===== src/rtl/alu_seq_pkg.sv =====
`default_nettype none
// ============================================================================
//  Module      : alu_seq_pkg
//  Description : Shared types and constants for the ALU operation sequencer.
//  Revision    : 1.0 - initial release
// ============================================================================
package alu_seq_pkg;

    // Datapath width of the attached combinational ALU.
    localparam int ALU_W = 8;

    // Command opcodes as presented on cmd_op.
    typedef enum logic [1:0] {
        OP_ADD = 2'b00,
        OP_SUB = 2'b01,
        OP_MUL = 2'b10,
        OP_CMP = 2'b11
    } op_e;

    // Sequencer control states.
    typedef enum logic [1:0] {
        IDLE = 2'b00,
        EXEC = 2'b01,
        MULT = 2'b10,
        DONE = 2'b11
    } state_e;

endpackage : alu_seq_pkg
`default_nettype wire


===== src/rtl/alu_op_sequencer_flag_calc.sv =====
`default_nettype none
// ============================================================================
//  Module      : alu_flag_calc
//  Description : Carry and zero flag derivation for one ALU operation. The
//                carry is the carry-out of a (WIDTH+1)-bit recomputation of
//                a + (b ^ sub) + sub, which for subtraction is the no-borrow
//                flag (a >= b unsigned). Zero is taken from the real ALU sum.
//  Revision    : 1.0 - initial release
// ============================================================================
module alu_flag_calc
    import alu_seq_pkg::*;
#(
    parameter int WIDTH = ALU_W
) (
    input  logic [WIDTH-1:0] a,
    input  logic [WIDTH-1:0] b,
    input  logic             sub,
    input  logic [WIDTH-1:0] sum,
    output logic             carry,
    output logic             zero
);

    // Operand B as the ALU sees it (inverted when subtracting).
    logic [WIDTH-1:0] w_b_eff;

    assign w_b_eff = b ^ {WIDTH{sub}};

    // Only the top bit of the widened sum is needed, so it is extracted
    // in-expression rather than kept as a mostly-unused wide signal.
    assign carry = 1'(({1'b0, a} + {1'b0, w_b_eff} + (WIDTH+1)'(sub)) >> WIDTH);

    assign zero  = (sum == '0);

endmodule : alu_flag_calc
`default_nettype wire


===== src/rtl/alu_op_sequencer.sv =====
`default_nettype none
// ============================================================================
//  Module      : alu_op_sequencer
//  Description : Initiator for the 8-bit combinational ALU. Accepts commands
//                over valid/ready, drives the ALU operand/subtract lines,
//                derives carry/zero flags and returns the result over a
//                valid/ready response channel. Multiply is performed as b
//                repeated additions of a through the same ALU.
//  Revision    : 1.0 - initial release
// ============================================================================
module alu_op_sequencer
    import alu_seq_pkg::*;
#(
    parameter int WIDTH  = ALU_W,   // only 8 is supported by the ALU
    parameter bit MUL_EN = 1'b1     // 0: OP_MUL executes as OP_ADD
) (
    input  logic             clk,
    input  logic             rst,
    input  logic             cmd_valid,
    output logic             cmd_ready,
    input  logic [1:0]       cmd_op,
    input  logic [WIDTH-1:0] cmd_a,
    input  logic [WIDTH-1:0] cmd_b,
    output logic [WIDTH-1:0] alu_a,
    output logic [WIDTH-1:0] alu_b,
    output logic             alu_sub,
    input  logic [WIDTH-1:0] alu_out,
    output logic             rsp_valid,
    input  logic             rsp_ready,
    output logic [WIDTH-1:0] rsp_data,
    output logic             rsp_carry,
    output logic             rsp_zero,
    output logic             busy
);

    state_e           r_state;
    op_e              r_op;
    logic [WIDTH-1:0] r_cnt;       // remaining additions in MULT
    logic             r_sticky;    // any intermediate multiply overflow

    op_e              w_cmd_op;
    logic             w_carry;
    logic             w_zero;

    assign w_cmd_op = op_e'(cmd_op);
    assign busy     = (r_state != IDLE);

    // Flags for whatever the ALU is currently computing (EXEC or MULT step).
    alu_flag_calc #(
        .WIDTH (WIDTH)
    ) u_flag_calc (
        .a     (alu_a),
        .b     (alu_b),
        .sub   (alu_sub),
        .sum   (alu_out),
        .carry (w_carry),
        .zero  (w_zero)
    );

    // Control FSM with registered handshake, ALU-drive and response outputs.
    always_ff @(posedge clk) begin
        if (rst) begin
            r_state   <= IDLE;
            r_op      <= OP_ADD;
            r_cnt     <= '0;
            r_sticky  <= 1'b0;
            cmd_ready <= 1'b1;
            alu_a     <= '0;
            alu_b     <= '0;
            alu_sub   <= 1'b0;
            rsp_valid <= 1'b0;
            rsp_data  <= '0;
            rsp_carry <= 1'b0;
            rsp_zero  <= 1'b0;
        end else begin
            case (r_state)
                IDLE: begin
                    // cmd_ready is high throughout IDLE, so valid alone accepts.
                    if (cmd_valid) begin
                        r_op      <= w_cmd_op;
                        cmd_ready <= 1'b0;
                        if (MUL_EN && (w_cmd_op == OP_MUL)) begin
                            if (cmd_b == '0) begin
                                // Product is trivially zero; ALU lines untouched.
                                r_state   <= DONE;
                                rsp_valid <= 1'b1;
                                rsp_data  <= '0;
                                rsp_carry <= 1'b0;
                                rsp_zero  <= 1'b1;
                            end else begin
                                // alu_a doubles as the accumulator, starting at 0.
                                r_state  <= MULT;
                                alu_a    <= '0;
                                alu_b    <= cmd_a;
                                alu_sub  <= 1'b0;
                                r_cnt    <= cmd_b;
                                r_sticky <= 1'b0;
                            end
                        end else begin
                            r_state <= EXEC;
                            alu_a   <= cmd_a;
                            alu_b   <= cmd_b;
                            alu_sub <= (w_cmd_op == OP_SUB) || (w_cmd_op == OP_CMP);
                        end
                    end
                end

                EXEC: begin
                    r_state   <= DONE;
                    rsp_valid <= 1'b1;
                    // CMP keeps only the flags; A is passed through as data.
                    rsp_data  <= (r_op == OP_CMP) ? alu_a : alu_out;
                    rsp_carry <= w_carry;
                    rsp_zero  <= w_zero;
                end

                MULT: begin
                    alu_a    <= alu_out;
                    r_cnt    <= r_cnt - WIDTH'(1);
                    r_sticky <= r_sticky | w_carry;
                    if (r_cnt == WIDTH'(1)) begin
                        r_state   <= DONE;
                        rsp_valid <= 1'b1;
                        rsp_data  <= alu_out;
                        rsp_carry <= r_sticky | w_carry;
                        rsp_zero  <= w_zero;
                    end
                end

                DONE: begin
                    if (rsp_ready) begin
                        r_state   <= IDLE;
                        rsp_valid <= 1'b0;
                        cmd_ready <= 1'b1;
                    end
                end

                default: begin
                    r_state   <= IDLE;
                    rsp_valid <= 1'b0;
                    cmd_ready <= 1'b1;
                end
            endcase
        end
    end

endmodule : alu_op_sequencer
`default_nettype wire


===== config.mk =====
export PLATFORM = asap7
export DESIGN_NAME = alu_op_sequencer
export DESIGN_NICKNAME = d
export VERILOG_FILES = /design/src/rtl/alu_seq_pkg.sv /design/src/rtl/alu_op_sequencer_flag_calc.sv /design/src/rtl/alu_op_sequencer.sv
export SDC_FILE = /design/constraint.sdc
export NUM_CORES = 1
export LEC_CHECK = 0
export BUFFER_PORTS_ARGS = -buffer_cell BUFx2_ASAP7_75t_R
export CAP_MARGIN = 40
export CORE_MARGIN = 1
export CORE_UTILIZATION = 62
export CORNER = WC
export CTS_BUF_LIST = BUFx4_ASAP7_75t_R
export CTS_CLUSTER_SIZE = 40
export DETAILED_ROUTE_END_ITERATION = 10
export PLACE_DENSITY_LB_ADDON = 0.15
export RECOVER_POWER = 100
export SETUP_SLACK_MARGIN = 2.0
export SLEW_MARGIN = 0
export SYNTH_ARGS = -nofsm -noshare
export SYNTH_HDL_FRONTEND = slang
export SYNTH_SLANG_ARGS = --single-unit

===== constraint.sdc =====
# times in ps, capacitances in fF
create_clock -name clk -period 1070 [get_ports clk]
set_input_delay 107 -clock clk [delete_from_list [all_inputs] [get_ports clk]]
set_output_delay 107 -clock clk [all_outputs]
set_load 0.5 [all_outputs]

* After elaboration in Yosys (flattened, before gate mapping)
Index checks and enable logic that the tools add are counted.
** Word-level totals
- Flip-flop bits (word level) :: 42
- Bits in latches :: 0
- Memory bits (writable) :: 0
- Memory bits (read-only) :: 0
- Input port bits :: 30
- Output and inout port bits :: 30
- Logic and storage cells :: 92
- Memories :: 0
** Cells by class
- Add/subtract/negate cells :: 3
- Multiply operators :: 0
- Divide/modulo/power cells :: 0
- Magnitude comparators :: 0
- Equal/unequal tests :: 16
- Shifts and indexed selects :: 0
- Multiplexer cells :: 43
- Bitwise gates (word level) :: 2
- Reductions and logical operators :: 16
** Operators with widths (count)
- 8-bit 2-to-1 mux :: 13
- 8-bit one-hot mux with 2 select lines :: 2
- 8-bit one-hot mux with 3 select lines :: 1
- 1-bit 2-to-1 mux :: 17
- 8-bit zero test :: 2
- 2-bit inequality test (second input constant) :: 7
- 3-bit AND reduction :: 4
- 2-bit equality test (second input constant) :: 5
- 5-bit AND reduction :: 2
- 8-bit by 8-bit adder with 9-bit output :: 1
- 9-bit by 1-bit adder with 9-bit output :: 1
- 8-bit by 1-bit equality test with 1-bit output (second input constant) :: 1
- 2-bit 2-to-1 mux :: 4
- 2-bit one-hot mux with 4 select lines :: 1
- 8-bit by 1-bit subtractor with 8-bit output (second input constant) :: 1
- 8-bit XOR :: 1
- 1-bit one-hot mux with 3 select lines :: 2
- 2-bit nonzero test :: 3
- 2-bit by 1-bit equality test with 1-bit output (second input constant) :: 2
- 1-bit one-hot mux with 2 select lines :: 2
- 1-bit one-hot mux with 4 select lines :: 1
- 4-bit AND reduction :: 1
- 3-bit inequality test (second input constant) :: 1
- 3-bit nonzero test :: 1
- other kinds (4) :: 4

* Depth between registers and ports, before layout
Gate-level depths: netlist (run 1).
- Word-level depth :: 6
- Gate-level depth with buffers :: 9
- Gate-level depth less buffers :: 7

* Hierarchy
Synthesis (run 1) repeated with hierarchy kept, for this count alone.
** Second synthesis, totals
- Cells, all modules :: 340
- Area total of the unflattened synthesis :: 42.195 um^2
** By module, submodules not included
- alu_op_sequencer :: times used 1, cells an instance 296, area each 37.194 um^2
- alu_flag_calc :: times used 1, cells an instance 44, area each 5.001 um^2

* Worst setup path before layout (run 1)
No wires, ideal clock.
- Path kind :: in2reg
- Start :: input port cmd_b[7]
- End :: register rsp_data[0]
- Data arrival time :: 485.4 ps
- Data required time :: 1062.1 ps
- Setup slack :: 576.7 ps
- Stages on the path :: 8
- Path buffers :: 1
- Cell sequence :: OR4x1 > OR5x1 > NOR2x2 > OA21x2 > NAND2x2 > AO221x1 > OA211x2 > BUFx6f
** On the way
- Longest elaborated chain between the ends :: 3
** Ends and longest elaborated chain
- start: declaration :: line alu_op_sequencer.sv:23 : input logic [WIDTH-1:0] cmd_b,
- 8-bit zero test :: line alu_op_sequencer.sv:83 : if (cmd_b == '0) begin
- 2-bit inequality test (no source line)
- 5-bit AND reduction (no source line)
- end signal: assignment :: line alu_op_sequencer.sv:112 : rsp_data <= (r_op == OP_CMP) ? alu_a : alu_out;
- end signal: assignment :: line alu_op_sequencer.sv:124 : rsp_data <= alu_out;
- end: declaration :: line alu_op_sequencer.sv:30 : output logic [WIDTH-1:0] rsp_data,
Every way passes these cells.
A chain may end at the register's enable or synchronous reset.

* Worst setup path after layout (run 1)
- Start :: register r_state[0]
- End :: register rsp_data[4]
** On the way
- Longest elaborated chain between the ends :: 3
- Elaborated cells on any way between the ends :: 10
- Those cells by class :: eq/ne (6); mux (1); reduce/logical (3)
** Ends and longest elaborated chain
- start: declaration :: line alu_op_sequencer.sv:36 : state_e r_state;
- start signal: assignment :: line alu_op_sequencer.sv:63 : r_state <= IDLE;
- start signal: assignment :: line alu_op_sequencer.sv:85 : r_state <= DONE;
- start signal: assignment :: line alu_op_sequencer.sv:92 : r_state <= MULT;
- 2-bit equality test, or another cell as far along :: line alu_op_sequencer.sv:76 : case (r_state)
- 2-bit inequality test (no source line) or 3-bit nonzero test (tied branches)
- 5-bit AND reduction (no source line)
Parallel ways exist; a longest one is shown, timed or not.

==> impl_metrics.tcl, run 1 <==
set metrics [dict create \
    grt_pass1_vias 2822 \
    postCtsSetupBuffers 0 \
    die_y_um 10.0 \
    crit_buf_inv 0 \
    core-area_um2 62.6 \
    setup_tns_ps 0 \
    drive_gt1_share_pct 36.5 \
    dr.pass1.iters 4 \
    area_delta_synth_final_pct 8.74 \
    fin_area_um2 43.3 \
    slowest_delay_ps 155 \
    htreeDepth 2 \
    grt_pass1_wl_mm 1.29 \
    final_hold_viol_count 0 \
    yosysSeqAreaShare_pct 30.7 \
    synthDistinctLibCells 34 \
    ctsResizeCount 0 \
    cp.required_ps 1148 \
    synthMostInstantiatedCell "INVx1" \
    ys_async_sr_fraction_pct 0 \
    synth_common_cells "47 x INVx1, 42 x DFFHQNx1, 36 x AO21x1, 27 x AND3x1" \
    period_share_pct 53.5 \
    hp-class "in -> reg" \
    skew_ps 5.63 \
    path_cells "NAND2x1 -> OA222x2 -> OA21x2 -> NAND2x1 -> AO221x1 -> OA211x2" \
    ys.flop_type "DFFHQNx1" \
    cts_inserted_buffers 5 \
    setup.worst_path.class "reg -> reg" \
    synthCells 329 \
    ys_warn_count 1 \
    postCtsHoldBufs 0 \
    num_rows 29 \
    syn_area_per_cell_um2 0.121 \
    port_buffers 59 \
    outcome "complete, no violations" \
    start_util_pct 63.7 \
    cts_tree "done" \
    via_per_inst 7.43 \
    worstMarginPinSlew_ps 196 \
    drc 0 \
    setup_viol 0 \
    crit_family "compound AO/OA/AOI/OAI gates" \
    cts.reportedPaths.clkPinSlew_ps 37 \
    die_w_um 10.0 \
    clock_sinks 42 \
    relSlewSlack_pct 38.8 \
    gr-total-overflow 0 \
    power_leakage_uw 0.490 \
    dp_hpwl_um 635 \
    routabilityCongestion 0.535 \
    cp.arrival_ps 650 \
    crit_slowest_cell "DFFHQNx1" \
    cap_violations 0 \
    ys_ff_latch 42 \
    rsz0062_at_grt "false" \
    p_per_area_nw_per_um2 2980 \
    start_kind "flip-flop" \
    drt_iter0_drc 118 \
    end_kind "flip-flop" \
    synth_area_um2 39.9 \
    max_freq_ghz 1.75 \
    grt_usage_pct 9.99 \
    crit_top_cell "NAND2x1" \
    grt_max_degree 33 \
    wirelength_um 811 \
    vdd_ir_drop_max_mv 0.899 \
    antennaDiodeCount 0 \
    drv_slew 0 \
    yosys.area.top_type "DFFHQNx1" \
    placed_area_um2 42.6 \
    finalCriticalPeriod_ps 573 \
    netlist.area_leader.share_pct 30.7 \
    ant_nets 0 \
    wl_per_cell_um 1.93 \
    cts_buffer_depth 2 \
    insertion_delay_ps 82 \
    synth_nets 359 \
    dr_total_vias 3119 \
    crit_fanout 18 \
    finalNetCount 391 \
    ys_top_cells_by_area "DFFHQNx1 31%, AO221x1 8.0%, AO21x1 7.9%" \
    root_buffer "BUFx4" \
    regToRegSetupSlack_ps 497 \
    ios 60 \
    die_area_um2 100 \
]
## cell type report
type / count / area [um^2]
fill: 374 / 19.2
tap: 58 / 1.69
clock inverter: 1 / 0.0729
clock buffer: 7 / 0.714
timing repair buffer: 60 / 4.37
multi-input combinational: 205 / 22.2
sequential: 42 / 12.2
inverter: 47 / 2.06
## worst paths after layout
check             cells after the start       start     endpoint
hold reg to reg                       1   rsp_valid    rsp_valid
setup reg to reg                      6  r_state[0]  rsp_data[4]
hold / removal                        2   rsp_ready   r_state[1]
setup / recovery                      6  r_state[0]  rsp_data[4]
## state kept, by name, indices dropped and copies added (netlist names), 2 cells and up
| signal | cells |
|---|---|
| alu_b | 8 |
| rsp_data | 8 |
| r_cnt | 8 |
| r_state | 2 |
| alu_a | 8 |
| r_op | 2 |
## layout by cell type, fill, tap and decap left out
cell | netlist | routed
INVx3 | 0 | 1
AOI21x1 | 5 | 5
AO32x1 | 3 | 3
AO211x2 | 1 | 1
OA211x2 | 22 | 22
OR4x1 | 3 | 3
OR5x1 | 2 | 2
INVx1 | 47 | 47
AND3x1 | 27 | 27
OAI21x1 | 6 | 6
NOR2x1 | 9 | 9
XOR2x2 | 3 | 3
AO221x1 | 22 | 22
OA31x2 | 1 | 1
BUFx2 | 21 | 60
AO22x1 | 3 | 3
BUFx4 | 0 | 7
OA21x2 | 12 | 12
AND2x2 | 13 | 13
AO222x2 | 1 | 1
AND5x1 | 1 | 1
NOR2x2 | 1 | 1
NOR3x1 | 1 | 1
AO21x1 | 36 | 36
AND4x1 | 1 | 1
OAI22x1 | 1 | 1
OR2x2 | 3 | 3
AOI211x1 | 2 | 2
XNOR2x2 | 6 | 6
DFFHQNx1 | 42 | 42
NAND2x1 | 18 | 19
OA222x2 | 1 | 1
## per-layer routing
| layer | track usage [%] | wire length [um] | up-vias |
|---|---|---|---|
| M4 | 3.10 | 86 | 53 |
| M7 | 0 | 0 | - |
| M5 | 4.13 | 48 | 0 |
| M2 | 20.7 | 276 | 1643 |
| M6 | 0 | 0 | 0 |
| M1 | - | - | 1215 |
| M3 | 20.7 | 400 | 208 |
## cell families after synthesis
family	Yosys count	synth area share (%)
buffers and inverters	82	13.5
xor gates and xnor gates	9	3.62
and+or+nand+nor	80	18.4
AOI/OAI and AO/OA	116	33.8
DFF	42	30.7
## power breakdown
group          internal (uW)  leakage, uW  switching, uW  total (uW)
sequential              47.4        0.116           6.29        53.8
clock                   9.51       0.0126           11.5        21.0
combinational           29.0        0.362           24.9        54.2
## metrics by stage
step | setup slack [ps] | std cells | utilization, % | hold WS (ps) | power [uW]
2_1_floorplan | 577 | 329 | - | 75.8 | 104
3_3_place_gp | 522 | 412 | 68.1 | 78.0 | 109
3_5_place_dp | 518 | 412 | 68.1 | 80.0 | 109
4_1_cts | 517 | 420 | 69.4 | 52.0 | 129
5_1_grt | 487 | 420 | 69.3 | 50.0 | 133
6_report | 497 | 420 | 69.3 | 51.3 | 129
No activity file was read; power rests on OpenSTA's default activity.
==> run 2, diff against run 1 <==
- ABC_AREA: not set -> 1
- CORE_UTILIZATION: 62 -> 58
- clock period: 1070 -> 570 ps (I/O delays scaled with it)
==> impl_metrics.tcl, run 2 <==
set metrics [dict create \
    outcome "complete, no violations" \
    hp-class "in -> reg" \
    antennaDiodeCount 0 \
    setup.worst_path.class "reg -> reg" \
    die_w_um 10.5 \
    ys_async_sr_fraction_pct 0 \
    whs_ps 12.9 \
    r2r-start "r_state[1]" \
    gr-total-overflow 0 \
    port_buffers 59 \
    p_per_area_nw_per_um2 8130 \
    cts_buffer_depth 2 \
    grt_pass1_vias 2973 \
    die_area_um2 110 \
    grt_max_degree 27 \
    synthDistinctLibCells 31 \
    start_kind "flip-flop" \
    crit_fanout 18 \
    htreeDepth 2 \
    regToRegSetupSlack_ps 61 \
    multi_input_area_um2 25.2 \
    grt_usage_pct 9.56 \
    area_delta_synth_final_pct 12.9 \
    final_hold_viol_count 0 \
    period_share_pct 89.3 \
    core-area_um2 71.0 \
    netlist.area_leader.share_pct 29.2 \
    dp_hpwl_um 690 \
    cts_inserted_buffers 5 \
    ys.flop_type "DFFHQNx1" \
    setup_viol 0 \
    wirelength_um 848 \
    cts_tree "done" \
    ff_latch_area_um2 12.2 \
    synthCells 369 \
    finalCriticalPeriod_ps 509 \
    drive_gt1_share_pct 31.2 \
    final_core_util_pct 66.8 \
    via_per_inst 6.68 \
    die_y_um 10.5 \
    synth_area_um2 42.0 \
    yosysSeqAreaShare_pct 29.2 \
    synthMostInstantiatedCell "INVx1" \
    insertion_delay_ps 81 \
    relSlewSlack_pct 38.1 \
    start_util_pct 59.1 \
    finalNetCount 452 \
    end_kind "flip-flop" \
    clock_sinks 42 \
    ios 60 \
    cp.required_ps 633 \
    synth_common_cells "57 x INVx1, 45 x AO21x1, 42 x DFFHQNx1, 41 x NAND2x1, 35 x AOI21x1" \
    routabilityCongestion 0.551 \
    cap_violations 0 \
    reg2reg_to "rsp_data[4]" \
    wl_per_cell_um 1.75 \
    setup_tns_ps 0 \
    drv_slew 0 \
    cts.reportedPaths.clkPinSlew_ps 39 \
    ant_nets 0 \
    final_common_cell "BUFx2" \
    power_leakage_uw 0.527 \
    worstMarginPinSlew_ps 198 \
    nFillCells 442 \
    max_freq_ghz 1.96 \
    critPathCapture "rsp_data[4]" \
    cp.arrival_ps 572 \
    postCtsSetupBuffers 0 \
    syn_area_per_cell_um2 0.114 \
    skew_ps 4.66 \
    ys_top_cells_by_area "DFFHQNx1 29%, AOI21x1 9.7%, AO21x1 9.4%" \
    num_rows 31 \
    drc 0 \
    ctsResizeCount 0 \
    dr.pass1.iters 2 \
    crit_path_start "r_state[1]" \
    reg2regPathDepth 7 \
    dr_total_vias 3241 \
    postCtsHoldBufs 0 \
    grt_pass1_wl_mm 1.37 \
    rsz0062_at_grt "false" \
    drt_iter0_drc 65 \
    vdd_ir_drop_max_mv 1.86 \
    yosys.area.top_type "DFFHQNx1" \
    most-common-layout-cells "61 x BUFx2, 60 x INVx1, 45 x AO21x1" \
    synth_nets 399 \
    ys_warn_count 1 \
    ys_ff_latch 42 \
    root_buffer "BUFx4" \
]
run 2: routing by layer:
metal | wire length, um | part of all wire [%] | track usage (%) | vias to the layer above
M1 | - | - | - | 1309
M2 | 318 | 38 | 22.2 | 1703
M3 | 399 | 47 | 18.8 | 202
M4 | 104 | 12 | 3.16 | 27
M5 | 25 | 2.9 | 2.33 | 0
M6 | 0 | 0 | 0 | 0
M7 | 0 | 0 | 0 | -
run 2: power by group:
group	switching (uW)	internal, uW
clock network	23.2	14.0
logic	116	98.1
registers	20.8	113
run 2: layout make-up:
type                            count  area share (%)
Inverter                           65            6.16
Timing Repair Buffer               61            9.39
Clock buffer                        5            1.08
Multi-Input combinational cell    247            53.3
Sequential cell                    42            25.9
Tap cell                           62            3.82
Clock inverter                      3           0.431
run 2: worst min-delay path by stage:
stage	cells past startpoint	to	from
2_1_floorplan	2	rsp_data[7]	alu_out[7]
3_3_place_gp	1	rsp_valid	rsp_valid
3_5_place_dp	1	rsp_data[1]	rsp_data[1]
4_1_cts	3	rsp_data[7]	alu_out[7]
5_1_grt	3	rsp_data[7]	alu_out[7]
6_report	3	rsp_data[7]	alu_out[7]
run 2: stage by stage:
| step | area [um^2] | worst slack [ps] | power, uW | cells |
|---|---|---|---|---|
| floorplan | 42.0 | 192 | 318 | 369 |
| global placement | 46.9 | 98.4 | 353 | 477 |
| detailed placement | 46.9 | 94.0 | 354 | 477 |
| CTS | 47.6 | 86.4 | 390 | 485 |
| global route | 47.4 | 38.2 | 400 | 485 |
| finish | 47.4 | 61.1 | 385 | 485 |
run 2: logic make-up (layout without fill, tap and decap cells):
kind of cell	count (synthesis)	in the layout	synth area share [%]
buf+inv	80	134	10.3
flops	42	42	29.2
xor+xnor	11	11	4.20
compound gates	135	135	33.9
simple gates	101	101	22.4
run 2: critical path, cell delays in order (launching register included):
cell and delay (ps):
DFFHQNx1 118, INVx1 41, NAND2x2 50, AO21x1 61, NAND2x1 97, INVx2 64, AND3x1 40, NOR2x1 15
==> run 3, diff against run 2 <==
==> constraint.sdc (replaced) <==
# times in ps, capacitances in fF
create_clock -name clk -period 570 [get_ports clk]
set_input_delay 85.5 -clock clk [delete_from_list [all_inputs] [get_ports clk]]
set_output_delay 85.5 -clock clk [all_outputs]
set_load 0.5 [all_outputs]
==> impl_metrics.tcl, run 3 (synthesis results as in run 2) <==
set metrics [dict create \
    power_leakage_uw 0.528 \
    relSlewSlack_pct 8.11 \
    dr.pass1.iters 2 \
    gr-total-overflow 0 \
    finalCriticalPeriod_ps 489 \
    cap_violations 0 \
    cp.arrival_ps 546 \
    wirelength_um 846 \
    crit_fanout 24 \
    wl_per_cell_um 1.73 \
    postCtsHoldBufs 0 \
    drc 0 \
    insertion_delay_ps 82 \
    finalNetCount 455 \
    postCtsSetupBuffers 0 \
    start_kind "flip-flop" \
    end_kind "flip-flop" \
    root_buffer "BUFx4" \
    area_delta_synth_final_pct 13.3 \
    sequentialPowerShare_pct 34.4 \
    most-common-layout-cells "64 x BUFx2, 63 x INVx1, 45 x AO21x1" \
    outcome "complete, no violations" \
    p_per_area_nw_per_um2 8170 \
    core-area_um2 71.0 \
    port_buffers 59 \
    antennaDiodeCount 0 \
    ios 60 \
    p_sw_uw 161 \
    die_area_um2 110 \
    cts_tree "done" \
    cts_inserted_buffers 5 \
    skew_ps 5.57 \
    vdd_ir_drop_max_mv 1.96 \
    ff_latch_area_um2 12.2 \
    htreeDepth 2 \
    setup.worst_path.class "reg -> reg" \
    highest_layer "M5" \
    worstMarginPinSlew_ps 294 \
    wl_m4_um 97 \
    period_share_pct 85.7 \
    sw_frac_of_total_pct 41.4 \
    clock_sinks 42 \
    grt_pass1_vias 2949 \
    m3_length_um 404 \
    grt_usage_pct 9.54 \
    die_w_um 10.5 \
    drt_iter0_drc 65 \
    dr_total_vias 3202 \
    drive_gt1_share_pct 31.0 \
    intPower_uw 227 \
    cp.required_ps 627 \
    final_hold_viol_count 0 \
    fin_area_um2 47.5 \
    cts.reportedPaths.clkPinSlew_ps 41 \
    grt_max_degree 27 \
    setup_tns_ps 0 \
    ctsResizeCount 0 \
    routabilityCongestion 0.548 \
    ant_nets 0 \
    num_rows 31 \
    placed_area_um2 47.1 \
    setup_viol 0 \
    wl_m2_um 321 \
    pwr-share-clk_pct 9.9 \
    max_freq_ghz 2.05 \
    final_common_cell "BUFx2" \
    rsz0062_at_grt "false" \
    start_util_pct 59.1 \
    dp_hpwl_um 705 \
    cts_buffer_depth 2 \
    die_y_um 10.5 \
    drv_slew 0 \
    nFillCells 431 \
    grt_pass1_wl_mm 1.36 \
    combPwrFrac_pct 55.8 \
    hp-class "in -> reg" \
    multi_input_area_um2 25.2 \
    via_per_inst 6.56 \
]
-- run 3: power by group through the flow --
stage / registers, uW / logic [uW] / clock network, uW
detailed placement: 137 / 220 / 0
global placement: 137 / 218 / 0
CTS: 134 / 220 / 38.8
global route: 136 / 229 / 40.7
floorplan: 133 / 185 / 0
finish: 133 / 217 / 38.3
-- run 3: cell type report --
class | count | share of cell area (%)
Clock inverter | 3 | 0.521
Multi-Input combinational cell | 247 | 53.0
Timing Repair Buffer | 64 | 9.82
Sequential cell | 42 | 25.8
Clock buffer | 5 | 1.07
Tap cell | 62 | 3.80
Inverter | 65 | 6.04
-- run 3: worst max-delay path, cell delays in order, from the launching register on --
cell      delay, ps
DFFHQNx1        120
NAND2x2          38
INVx1           141
BUFx2            84
AO21x1           41
NAND2x1          19
AOI21x1          18
-- run 3: stage by stage --
step	total power [uW]	hold WS [ps]	std cells	utilization (%)	setup slack, ps
after floorplan	318	75.6	369	-	192
after global placement	355	79.4	480	66.4	95.7
after detailed placement	357	78.9	480	66.4	91.5
after CTS	393	40.5	488	67.5	131
after global routing	405	37.2	488	67.0	64.1
final	389	41.0	488	67.0	81.5
-- run 3: final timing paths --
kind / from / to / slack (ps) / cells past startpoint
hold / removal: alu_out[7] / rsp_data[7] / 41 / 3
setup reg to reg: r_state[0] / r_cnt[4] / 81 / 6
hold reg to reg: rsp_valid / rsp_valid / 78 / 1
setup / recovery: r_state[0] / r_cnt[4] / 81 / 6
-- run 3: routing by layer --
metal / global-route usage, % / vias to the layer above
M1: - / 1315
M2: 22.1 / 1670
M3: 18.9 / 190
M4: 3.12 / 27
M5: 2.07 / 0
M6: 0 / 0
M7: 0 / -
